<file path="src/rtl/mxalu11_pkg.sv">
// Shared types and constants for the mxalu11 ALU sequencing stage.
package mxalu11_pkg;

    localparam int unsigned MXALU11_W  = 8;
    localparam int unsigned SETTLE_MAX = 15;
    localparam int unsigned CNT_W      = 4;

    typedef enum logic [1:0] {
        IDLE   = 2'd0,
        DRIVE  = 2'd1,
        RESULT = 2'd2
    } state_e;

endpackage

</file>
<file path="src/rtl/mxalu11_settle_cnt.sv">
// Settle-window down-counter: load, decrement toward zero, zero-detect.
module mxalu11_settle_cnt
    import mxalu11_pkg::*;
(
    input  logic             clk,
    input  logic             rst,
    input  logic             load_i,
    input  logic [CNT_W-1:0] load_val_i,
    input  logic             dec_i,
    output logic             zero_c
);

    logic [CNT_W-1:0] cnt_q;
    logic [CNT_W-1:0] cnt_d;

    // Next count: a load wins, otherwise decrement and stop at zero.
    always_comb begin
        cnt_d = cnt_q;
        if (load_i) begin
            cnt_d = load_val_i;
        end else if (dec_i && (cnt_q != '0)) begin
            cnt_d = cnt_q - CNT_W'(1);
        end
    end

    // Count register.
    always_ff @(posedge clk or posedge rst) begin
        if (rst) begin
            cnt_q <= '0;
        end else begin
            cnt_q <= cnt_d;
        end
    end

    assign zero_c = (cnt_q == '0);

endmodule

</file>
<file path="src/rtl/mxalu11_ctl.sv">
// ALU sequencing stage: drives a 181-style ALU, waits out the settle window,
// captures result and flags into the accumulator, then offers the result.
module mxalu11_ctl
    import mxalu11_pkg::*;
#(
    parameter int unsigned SETTLE = 1
) (
    input  logic                 clk,
    input  logic                 rst,
    input  logic                 in_valid,
    output logic                 in_ready,
    input  logic [3:0]           in_opcode,
    input  logic [MXALU11_W-1:0] in_src,
    input  logic                 in_load,
    output logic [3:0]           alu_opcode,
    output logic [MXALU11_W-1:0] alu_a,
    output logic [MXALU11_W-1:0] alu_b,
    output logic                 alu_cs_n,
    input  logic [MXALU11_W-1:0] alu_f,
    input  logic                 alu_cn8_n,
    input  logic                 alu_a_b,
    output logic                 out_valid,
    input  logic                 out_ready,
    output logic [MXALU11_W-1:0] acc,
    output logic                 flag_c,
    output logic                 flag_z,
    output logic                 flag_eq
);

    state_e               state_q;
    logic [3:0]           alu_opcode_q;
    logic [MXALU11_W-1:0] alu_a_q;
    logic [MXALU11_W-1:0] alu_b_q;
    logic                 alu_cs_n_q;
    logic [MXALU11_W-1:0] acc_q;
    logic                 flag_c_q;
    logic                 flag_z_q;
    logic                 flag_eq_q;

    logic accept;
    logic cnt_load;
    logic cnt_dec;
    logic cnt_zero;

    assign in_ready = (state_q == IDLE) && !rst;
    assign accept   = in_valid && in_ready;
    assign cnt_load = accept && !in_load;
    assign cnt_dec  = (state_q == DRIVE) && !cnt_zero;

    mxalu11_settle_cnt u_cnt (
        .clk        (clk),
        .rst        (rst),
        .load_i     (cnt_load),
        .load_val_i (CNT_W'(SETTLE - 1)),
        .dec_i      (cnt_dec),
        .zero_c     (cnt_zero)
    );

    // Sequencing FSM with the ALU input, accumulator and flag registers.
    always_ff @(posedge clk or posedge rst) begin
        if (rst) begin
            state_q      <= IDLE;
            alu_opcode_q <= '0;
            alu_a_q      <= '0;
            alu_b_q      <= '0;
            alu_cs_n_q   <= 1'b1;
            acc_q        <= '0;
            flag_c_q     <= 1'b0;
            flag_z_q     <= 1'b0;
            flag_eq_q    <= 1'b0;
        end else begin
            case (state_q)
                IDLE: begin
                    if (accept) begin
                        if (in_load) begin
                            acc_q    <= in_src;
                            flag_z_q <= (in_src == '0);
                            state_q  <= RESULT;
                        end else begin
                            alu_opcode_q <= in_opcode;
                            alu_a_q      <= acc_q;
                            alu_b_q      <= in_src;
                            alu_cs_n_q   <= 1'b0;
                            state_q      <= DRIVE;
                        end
                    end
                end
                DRIVE: begin
                    if (cnt_zero) begin
                        acc_q      <= alu_f;
                        flag_c_q   <= ~alu_cn8_n;
                        flag_z_q   <= (alu_f == '0);
                        flag_eq_q  <= alu_a_b;
                        alu_cs_n_q <= 1'b1;
                        state_q    <= RESULT;
                    end
                end
                RESULT: begin
                    if (out_ready) begin
                        state_q <= IDLE;
                    end
                end
                default: begin
                    state_q <= IDLE;
                end
            endcase
        end
    end

    assign out_valid  = (state_q == RESULT);
    assign alu_opcode = alu_opcode_q;
    assign alu_a      = alu_a_q;
    assign alu_b      = alu_b_q;
    assign alu_cs_n   = alu_cs_n_q;
    assign acc        = acc_q;
    assign flag_c     = flag_c_q;
    assign flag_z     = flag_z_q;
    assign flag_eq    = flag_eq_q;

endmodule
</file>
<file path="config.mk">
export PLATFORM = asap7
export DESIGN_NAME = mxalu11_ctl
export DESIGN_NICKNAME = d
export VERILOG_FILES = /design/src/rtl/mxalu11_pkg.sv /design/src/rtl/mxalu11_settle_cnt.sv /design/src/rtl/mxalu11_ctl.sv
export SDC_FILE = /design/constraint.sdc
export NUM_CORES = 1
export LEC_CHECK = 0
export BUFFER_PORTS_ARGS = -buffer_cell BUFx2_ASAP7_75t_R
export CAP_MARGIN = 20
export CORE_ASPECT_RATIO = 1.5
export CORE_MARGIN = 1
export CORE_UTILIZATION = 55
export CORNER = TC
export CTS_BUF_LIST = BUFx4_ASAP7_75t_R BUFx8_ASAP7_75t_R BUFx16f_ASAP7_75t_R
export CTS_CLUSTER_SIZE = 14
export DETAILED_ROUTE_END_ITERATION = 16
export HOLD_SLACK_MARGIN = 12.0
export PLACE_DENSITY_LB_ADDON = 0.3
export SETUP_SLACK_MARGIN = 30.0
export SYNTH_ARGS = -nofsm -noshare
export SYNTH_HDL_FRONTEND = slang
export SYNTH_SLANG_ARGS = --single-unit
export TNS_END_PERCENT = 1
</file>
<file path="constraint.sdc">
# times in ps, capacitances in fF
create_clock -name clk -period 910 [get_ports clk]
set_input_delay 182 -clock clk [delete_from_list [all_inputs] [get_ports clk]]
set_output_delay 182 -clock clk [all_outputs]
set_load 0.5 [all_outputs]
</file>
==> metrics, run 1 <==
FMAX ~2.3 GHz; M4 wire len 53 µm; # IOs between 60 and 70; Routed M2 length 164 µm; drt wl/cell 1.48 µm; Setup-failing EPs final 0; crit-path leading delay family buffers and inverters; post-route ant nets 0; drt via density 5.63; most frequent cells in the layout 60 x BUFx2, 38 x INVx1, 38 x DFFASRHQNx1, 38 x TIEHIx1, 34 x OA21x2; sequential area share after synthesis around half; Crit path arrival time 257 ps; setup_tns 0 ps; critical-path cell list BUFx2 -> INVx1 -> AND3x1 -> BUFx2; drt initial violations 35; global-route wire length before repair 838 µm; number of port buffers 60; # diodes 0; max-cap viol count 0; RSZ-0062 raised after global routing false; Pwr per Cell Area 5990 mW/mm²; grt total ovfl 0; fin nets 319; synthesis-to-finish area growth 28.8%; Max-slew headroom a little under half; Crit-path slowest cell AND3x1; min Tclk post-route roughly 440 ps; hold_buf cts 0; Mean Syn Cell Area around 0.14 µm²; Crit path buffers/inverters 3; Final Max Tran Viols 0; GRT Total Usage under 10%; Max stage delay on crit path 28 ps; Initial Utilization between 50 and 60%; TritonCTS clock tree built; HP Class flop to flop; clk buf depth 2; CTS Buf Count 5; critical path type input port to output pin; most common cell after layout, fill and taps aside BUFx2; dpl cells around 350; layout cell share with drive strength beyond 1 39.6%; P_leak 23.9 nW; flops & latches, synth 38; Die Wd approximately 8 µm; Max VDD drop 0.00295 V; Setup Buffers After CTS 0; required time of the worst setup path 728 ps; largest net degree at the start of global routing 40; post-DP HPWL between 400 and 500 µm; die height 10.7 µm; Yosys cell types 25; 1st-pass router iterations 2; number of remaining DRC errors 0; crit start category input port; CTS sink count 38; Worst-Skew Late Latency 55 ps; global placer's final weighted congestion 0.494; most frequent CP cell BUFx2; Clk Tree Root Cell BUFx4; Core Region 47.9 µm²; skew final 3.08 ps; Crit. End Element output pin; Final Hold Fails 0; worst slack at placement roughly 460 ps; PostCTS Resize Cnt 0; Die Footprint 83.4 µm²; Fillers 253; WHS 69.7 ps; Routed M3 length ~270 µm; worst slew pin tran 171 ps; CP Max Fanout 2; setup slack after layout between 400 and 500 ps; post-synthesis cell count approximately 190; Reg clk slew, reported paths 23 ps; Yosys Warn Count 1; final wirelength 527 µm; Vias about 2000; htree depth 2; vias in the first global route 1919; FP Rows 31; outcome complete, no violations; fin cells 355; area of the mapped netlist ~28 µm²; crit share post-route 48.2%
[path summary, 6_finish.rpt]
kind	end	from	depth (start not counted)	slack (ps)
min in group asynchronous	alu_opcode[2]$_DFFE_PP0P_	rst	3	169
worst min register to register	alu_a[5]$_DFFE_PP0P_	acc[5]$_DFFE_PP0P_	2	70
worst min-delay path	alu_a[5]$_DFFE_PP0P_	acc[5]$_DFFE_PP0P_	2	70
worst max register to register	alu_a[6]$_DFFE_PP0P_	state_q[1]$_DFFE_PP0P_	5	531
worst max-delay path	in_ready	rst	4	471
max in group asynchronous	alu_cs_n$_DFFE_PP1P_	rst	3	680
[worst min-delay path: cells and delay by family (launching register included)]
kind,cells,cell delay [ps]
AOI/OAI and AO/OA,1,24
buffers and inverters,1,12
DFF,1,54
[through the flow]
step	instance area, µm²	utilization (%)	total power, mW
global placement	34.9	72.8	0.184
finish	35.7	74.6	0.214
CTS	35.7	74.6	0.216
global route	35.7	74.6	0.222
floorplan	29.3	-	0.154
detailed placement	34.9	72.8	0.185
[kinds of logic (layout without fill, tap and decap cells)]
logic type | Yosys count | in the layout | share of synthesized area [%]
compound gates | 50 | 50 | 18.3
buf+inv | 47 | 109 | 9.20
flops | 38 | 38 | 51.9
other cells | 1 | 38 | 0.158
simple gates | 58 | 58 | 20.4
[synthesized netlist by cell type (all sizes together)]
| cell | instances | share of area [%] |
|---|---|---|
| AND2 | 1 | 0.32 |
| AND3 | 11 | 3.9 |
| AND4 | 1 | 0.37 |
| AND5 | 1 | 1.1 |
| AO21 | 9 | 2.8 |
| AOI21 | 1 | 0.42 |
| BUF | 8 | 3.0 |
| DFFASRHQN | 38 | 52 |
| INV | 39 | 6.2 |
| NAND2 | 19 | 6.0 |
| NAND3 | 1 | 0.58 |
| NOR2 | 2 | 0.84 |
| OA21 | 34 | 13 |
| OA211 | 3 | 1.3 |
| OAI21 | 3 | 1.3 |
| OR2 | 4 | 1.3 |
| OR3 | 12 | 3.8 |
| OR4 | 4 | 1.5 |
| OR5 | 2 | 0.84 |
| TIEHI | 1 | 0.16 |
[state kept, by name, indices dropped and copies added (netlist names), 2 cells and up]
register	cells
acc	8
state_q	2
u_cnt.cnt_q	4
alu_opcode	4
alu_a	8
alu_b	8
[routing by layer]
metal / share of wire, % / track usage, %
M2: 31 / 15.0
M3: 51 / 16.6
M4: 10 / 3.32
M5: 7.4 / 4.47
M6: 0 / 0
M7: 0 / 0
[report_power, final]
part / switching (mW) / internal (mW)
logic: 0.0354 / 0.0533
registers: 0.0132 / 0.0808
clock network: 0.0154 / 0.0158
[cell type report]
| class | instances | area (µm²) | share of cell area [%] |
|---|---|---|---|
| clock buffers | 7 | 0.787 | 2.20 |
| clock inverters | 1 | 0.0583 | 0.163 |
| inverters | 39 | 1.72 | 4.82 |
| multi-input cells | 108 | 10.7 | 30.0 |
| flip-flops and latches | 38 | 14.4 | 40.3 |
| well taps | 62 | 1.81 | 5.06 |
| tie cells | 38 | 1.66 | 4.65 |
| repair buffers | 62 | 4.55 | 12.7 |
No activity file was read; power rests on OpenSTA's default activity.
==> run 2, diff against run 1 <==
- CORE_UTILIZATION: 55 -> 53
- clock period: 910 -> 450 ps (I/O delays scaled with it)
==> metrics, run 2 (synthesis gave the netlist of run 1 again) <==
synthesis-to-finish area growth 29.6%; Final Max Tran Viols 0 (unchanged); drt initial violations 19 (-46%); 1st-pass router iterations 2 (unchanged); P_leak 24.1 nW (+0.91%); Final Hold Fails 0 (unchanged); # IOs 61 (unchanged); outcome complete, no violations; number of port buffers 60 (unchanged); die height 10.9 µm (+1.5%); Worst-Skew Late Latency 56 ps (about the same); dpl cells 351 (+1.2%); Clk Tree Root Cell BUFx4; Max-slew headroom 67.3% (+21 points); combinational fraction of design power 42.4% (+0.9 points); Net Switching 0.132 mW (+110%); FMAX 3.12 GHz; HP Class input port to flop; CP Max Fanout 34 (+32); crit start category flop; Setup Buffers After CTS 0 (unchanged); vias in the first global route 1988 (+3.6%); number of remaining DRC errors 0 (unchanged); Crit path arrival time 360 ps (+103 ps); Reg clk slew, reported paths 23 ps (about the same); crit share post-route 71.3%; clock share of power 14.5% (about the same); PostCTS Resize Cnt 0 (unchanged); drt via density 5.74 (+2.0%); global-route wire length before repair 898 µm (+7.2%); layout cell share with drive strength beyond 1 40.0% (+0.41 points); CTS Buf Count 5 (unchanged); Pwr per Cell Area 12100 mW/mm² (+100%); required time of the worst setup path 489 ps (-239 ps); post-DP HPWL 422 µm (+1.3%); final wirelength 538 µm (+2.1%); RSZ-0062 raised after global routing false; R2R Setup Slk 129 ps (-402 ps); grt total ovfl 0 (unchanged); hold_buf cts 0 (unchanged); Die Wd 7.91 µm (+1.4%); Max VDD drop 0.00644 V (+120%); most common cell after layout, fill and taps aside BUFx2; Final Util 71.3% (-3.2 points); skew final 3.49 ps (+0.403 ps); FP Rows 32 (+3.2%); Initial Utilization 55.0% (-2.8 points); setup_tns 0 ps (unchanged); # diodes 0 (unchanged); Crit. End Element flop; Setup-failing EPs final 0 (unchanged); fin cells 359 (+1.1%); htree depth 2 (unchanged); Switching Fraction 30.5% (+0.57 points); Core Region 50.4 µm² (+5.2%); TritonCTS clock tree built; GRT Total Usage 8.24% (+0.22 points); internal power 0.301 mW (+100%); Vias 2060 (+3.2%); fin nets 321 (+0.63%); largest net degree at the start of global routing 35 (-13%); max-cap viol count 0 (unchanged); Die Footprint 85.9 µm² (+2.9%); global placer's final weighted congestion 0.526 (+6.4%); clk buf depth 2 (unchanged); most frequent cells in the layout 60 x BUFx2, 38 x INVx1, 38 x DFFASRHQNx1, 38 x TIEHIx1, 34 x OA21x2; drt wl/cell 1.50 µm (+0.95%); post-route ant nets 0 (unchanged); critical path type flop to flop; worst slew pin tran 105 ps (-66.7 ps); CTS sink count 38 (unchanged); min Tclk post-route 321 ps; sequential share of power 43.2% (-0.8 points)
[run 2: per-layer routing]
layer,up-vias,wire length [µm],global-route usage (%)
M7,-,0,0
M6,0,0,0
M5,0,34,4.05
M4,43,54,3.16
M3,130,284,16.8
M2,1096,165,16.4
M1,791,-,-
[run 2: per-stage QoR]
step	cell area (µm²)	total power [mW]	hold slack, ps	setup WS (ps)
floorplan	29.3	0.311	68.6	90.1
global placement	35.1	0.373	71.0	133
detailed placement	35.1	0.375	70.7	128
CTS	35.9	0.436	52.0	132
global route	35.9	0.451	50.6	119
finish	35.9	0.433	51.9	129
[run 2: power by group through the flow]
stage	Combinational, mW	Clock [mW]	Sequential, mW
after floorplan	0.123	0	0.188
after global placement	0.183	0	0.190
after detailed placement	0.185	0	0.190
after CTS	0.186	0.0634	0.187
after global routing	0.195	0.0665	0.189
final	0.184	0.0627	0.187
[run 2: cell type report]
type,count,area (µm²)
Fill cell,296,14.4
Sequential cell,38,14.4
Multi-Input combinational cell,108,10.7
Timing Repair Buffer,64,4.72
Tap cell,64,1.87
Inverter,39,1.72
Tie cell,38,1.66
Clock buffer,6,0.685
Clock inverter,2,0.146
[run 2: final timing paths]
path | from | endpoint | cells after the start
worst max-delay path | state_q[0]$_DFFE_PP0P_ | alu_b[2]$_DFFE_PP0P_ | 5
worst min-delay path | out_ready | state_q[1]$_DFFE_PP0P_ | 3
worst max register to register | state_q[0]$_DFFE_PP0P_ | alu_b[2]$_DFFE_PP0P_ | 5
worst min register to register | alu_b[6]$_DFFE_PP0P_ | alu_b[6]$_DFFE_PP0P_ | 2
max in group asynchronous | rst | alu_cs_n$_DFFE_PP1P_ | 3
min in group asynchronous | rst | alu_opcode[2]$_DFFE_PP0P_ | 3
[run 2: critical path, stage by stage (launching register included)]
cell and delay, ps:
DFFASRHQNx1 79, INVx2 35, OR5x1 72, BUFx3 60, NAND2x1 24, OA21x2 24
==> run 3, diff against run 2 <==
- CORE_UTILIZATION: 53 -> 48
- clock period: 450 -> 280 ps (I/O delays scaled with it)
==> metrics, run 3 (synthesis gave the netlist of run 1 again) <==
# IOs 61 (unchanged); layout cell share with drive strength beyond 1 41.9% (+1.9 points); Max VDD drop 0.00373 V (-42%); crit share post-route 88.3% (+17 points); final wirelength 546 µm (+1.5%); drt via density 5.49 (-4.4%); htree depth 2 (unchanged); most common cell after layout, fill and taps aside BUFx2; Routed M3 length 275 µm (-3.2%); setup_tns 0 ps (unchanged); max-cap viol count 0 (unchanged); CP endpoint alu_b[1]$_DFFE_PP0P_; Die Wd 8.21 µm (+3.8%); P_leak 25.9 nW (+7.5%); CTS Buf Count 5 (unchanged); HP Class input port to flop; grt total ovfl 0 (unchanged); skew final 3.14 ps (-0.348 ps); Initial Utilization 49.1% (-6.0 points); Vias 2035 (-1.2%); post-route ant nets 0 (unchanged); Pwr per Cell Area 18900 mW/mm² (+57%); largest net degree at the start of global routing 34 (-2.9%); Worst-Skew Late Latency 56 ps (about the same); Final Max Tran Viols 0 (unchanged); global placer's final weighted congestion 0.506 (-3.7%); fin nets 329 (+2.5%); setup slack after layout 32.9 ps (-96.2 ps); number of port buffers 60 (unchanged); CTS sink count 38 (unchanged); worst slack at placement 35.6 ps (-92.6 ps); worst slew pin tran 104 ps (-0.931 ps); FP Rows 34 (+6.3%); clk buf depth 2 (unchanged); CP startpoint state_q[0]$_DFFE_PP0P_; crit start category flop; critical path type flop to flop; min Tclk post-route 247 ps (-73.8 ps); vias in the first global route 1962 (-1.3%); final instance area 36.9 µm² (+2.7%); FMAX 4.05 GHz (+30%); Final Hold Fails 0 (unchanged); CP Max Fanout 17 (-50%); hold_buf cts 0 (unchanged); Fillers 311 (+5.1%); post-placement cell area 35.7 µm² (+1.6%); Max-slew headroom 67.6% (+0.29 points); required time of the worst setup path 319 ps (-169 ps); 1st-pass router iterations 2 (unchanged); GRT Total Usage 7.48% (-0.76 points); Die Footprint 92.8 µm² (+8.1%); M4 wire len 57 µm (+5.6%); Routed M2 length 172 µm (+4.2%); WHS 19.1 ps (-32.8 ps); Clk Tree Root Cell BUFx4; Setup-failing EPs final 0 (unchanged); global-route wire length before repair 873 µm (-2.8%); drt wl/cell 1.47 µm (-1.8%); reg2reg start state_q[0]$_DFFE_PP0P_; drt initial violations 26 (+7); worst flop-to-flop path endpoint alu_b[1]$_DFFE_PP0P_; Crit. End Element flop; post-DP HPWL 425 µm (+0.69%); TritonCTS clock tree built; Reg clk slew, reported paths 24 ps (about the same); R2R depth 5 (unchanged); most frequent cells in the layout 60 x BUFx2, 38 x DFFASRHQNx1, 38 x TIEHIx1, 37 x INVx1, 34 x OA21x2; number of remaining DRC errors 0 (unchanged); outcome complete, no violations; # diodes 0 (unchanged); synthesis-to-finish area growth 33.1%; Crit path arrival time 287 ps (-73 ps); die height 11.3 µm (+4.1%); RSZ-0062 raised after global routing true; Core Region 56.5 µm² (+12%); R2R Setup Slk 33 ps (-96 ps)
-- run 3: cell types whose count changed in the layout (fill, tap and decap cells not counted), sizes merged --
cell / change
INV: +1
BUF: +7
-- run 3: final cells by class --
class,count,area (µm²),share of cell area [%]
clock buffers,5,0.510,1.38
clock inverters,3,0.248,0.672
inverters,39,1.75,4.74
multi-input cells,108,10.7,29.1
flip-flops and latches,38,14.4,39.0
well taps,68,1.98,5.37
tie cells,38,1.66,4.50
repair buffers,72,5.61,15.2
-- run 3: timing repair --
action                     CTS  global route
gates cloned                 0             1
setup endpoints to repair    1            16
gates resized for setup      2             1
setup buffers                2             1
-- run 3: worst max-delay path: stages, from the launching register on --
cell         delay (ps)
DFFASRHQNx1          76
INVx2                21
OR5x1                56
BUFx10               36
NAND2x1              14
OA21x2               23
-- run 3: worst min path at each step --
| stage | cells after the start | startpoint | slack [ps] | end |
|---|---|---|---|---|
| after CTS | 3 | out_ready | 19 | state_q[1]$_DFFE_PP0P_ |
| after global routing | 3 | out_ready | 19 | state_q[1]$_DFFE_PP0P_ |
| after floorplan | 1 | rst | 62 | acc[0]$_DFFE_PP0P_ |
| after global placement | 2 | alu_a[7]$_DFFE_PP0P_ | 71 | alu_a[7]$_DFFE_PP0P_ |
| after detailed placement | 2 | alu_a[6]$_DFFE_PP0P_ | 71 | alu_a[6]$_DFFE_PP0P_ |
| final | 3 | out_ready | 19 | state_q[1]$_DFFE_PP0P_ |
-- run 3: routing by layer --
| metal | up-vias | global-route usage (%) | part of all wire (%) |
|---|---|---|---|
| M4 | 42 | 3.45 | 10 |
| M5 | 0 | 3.84 | 7.3 |
| M6 | 0 | 0 | 0 |
| M1 | 807 | - | - |
| M2 | 1057 | 14.1 | 32 |
| M3 | 129 | 15.5 | 50 |
| M7 | - | 0 | 0 |
-- run 3: through the flow --
step / utilization, % / power, mW / instances
floorplan: - / 0.500 / 231
global placement: 63.1 / 0.603 / 359
detailed placement: 63.1 / 0.606 / 359
CTS: 64.9 / 0.704 / 369
global route: 65.3 / 0.729 / 371
finish: 65.3 / 0.699 / 371
-- run 3: power by group --
part | switching [mW] | internal (mW) | total [mW]
registers | 0.0367 | 0.262 | 0.299
logic | 0.123 | 0.183 | 0.306
clock network | 0.0564 | 0.0375 | 0.0940
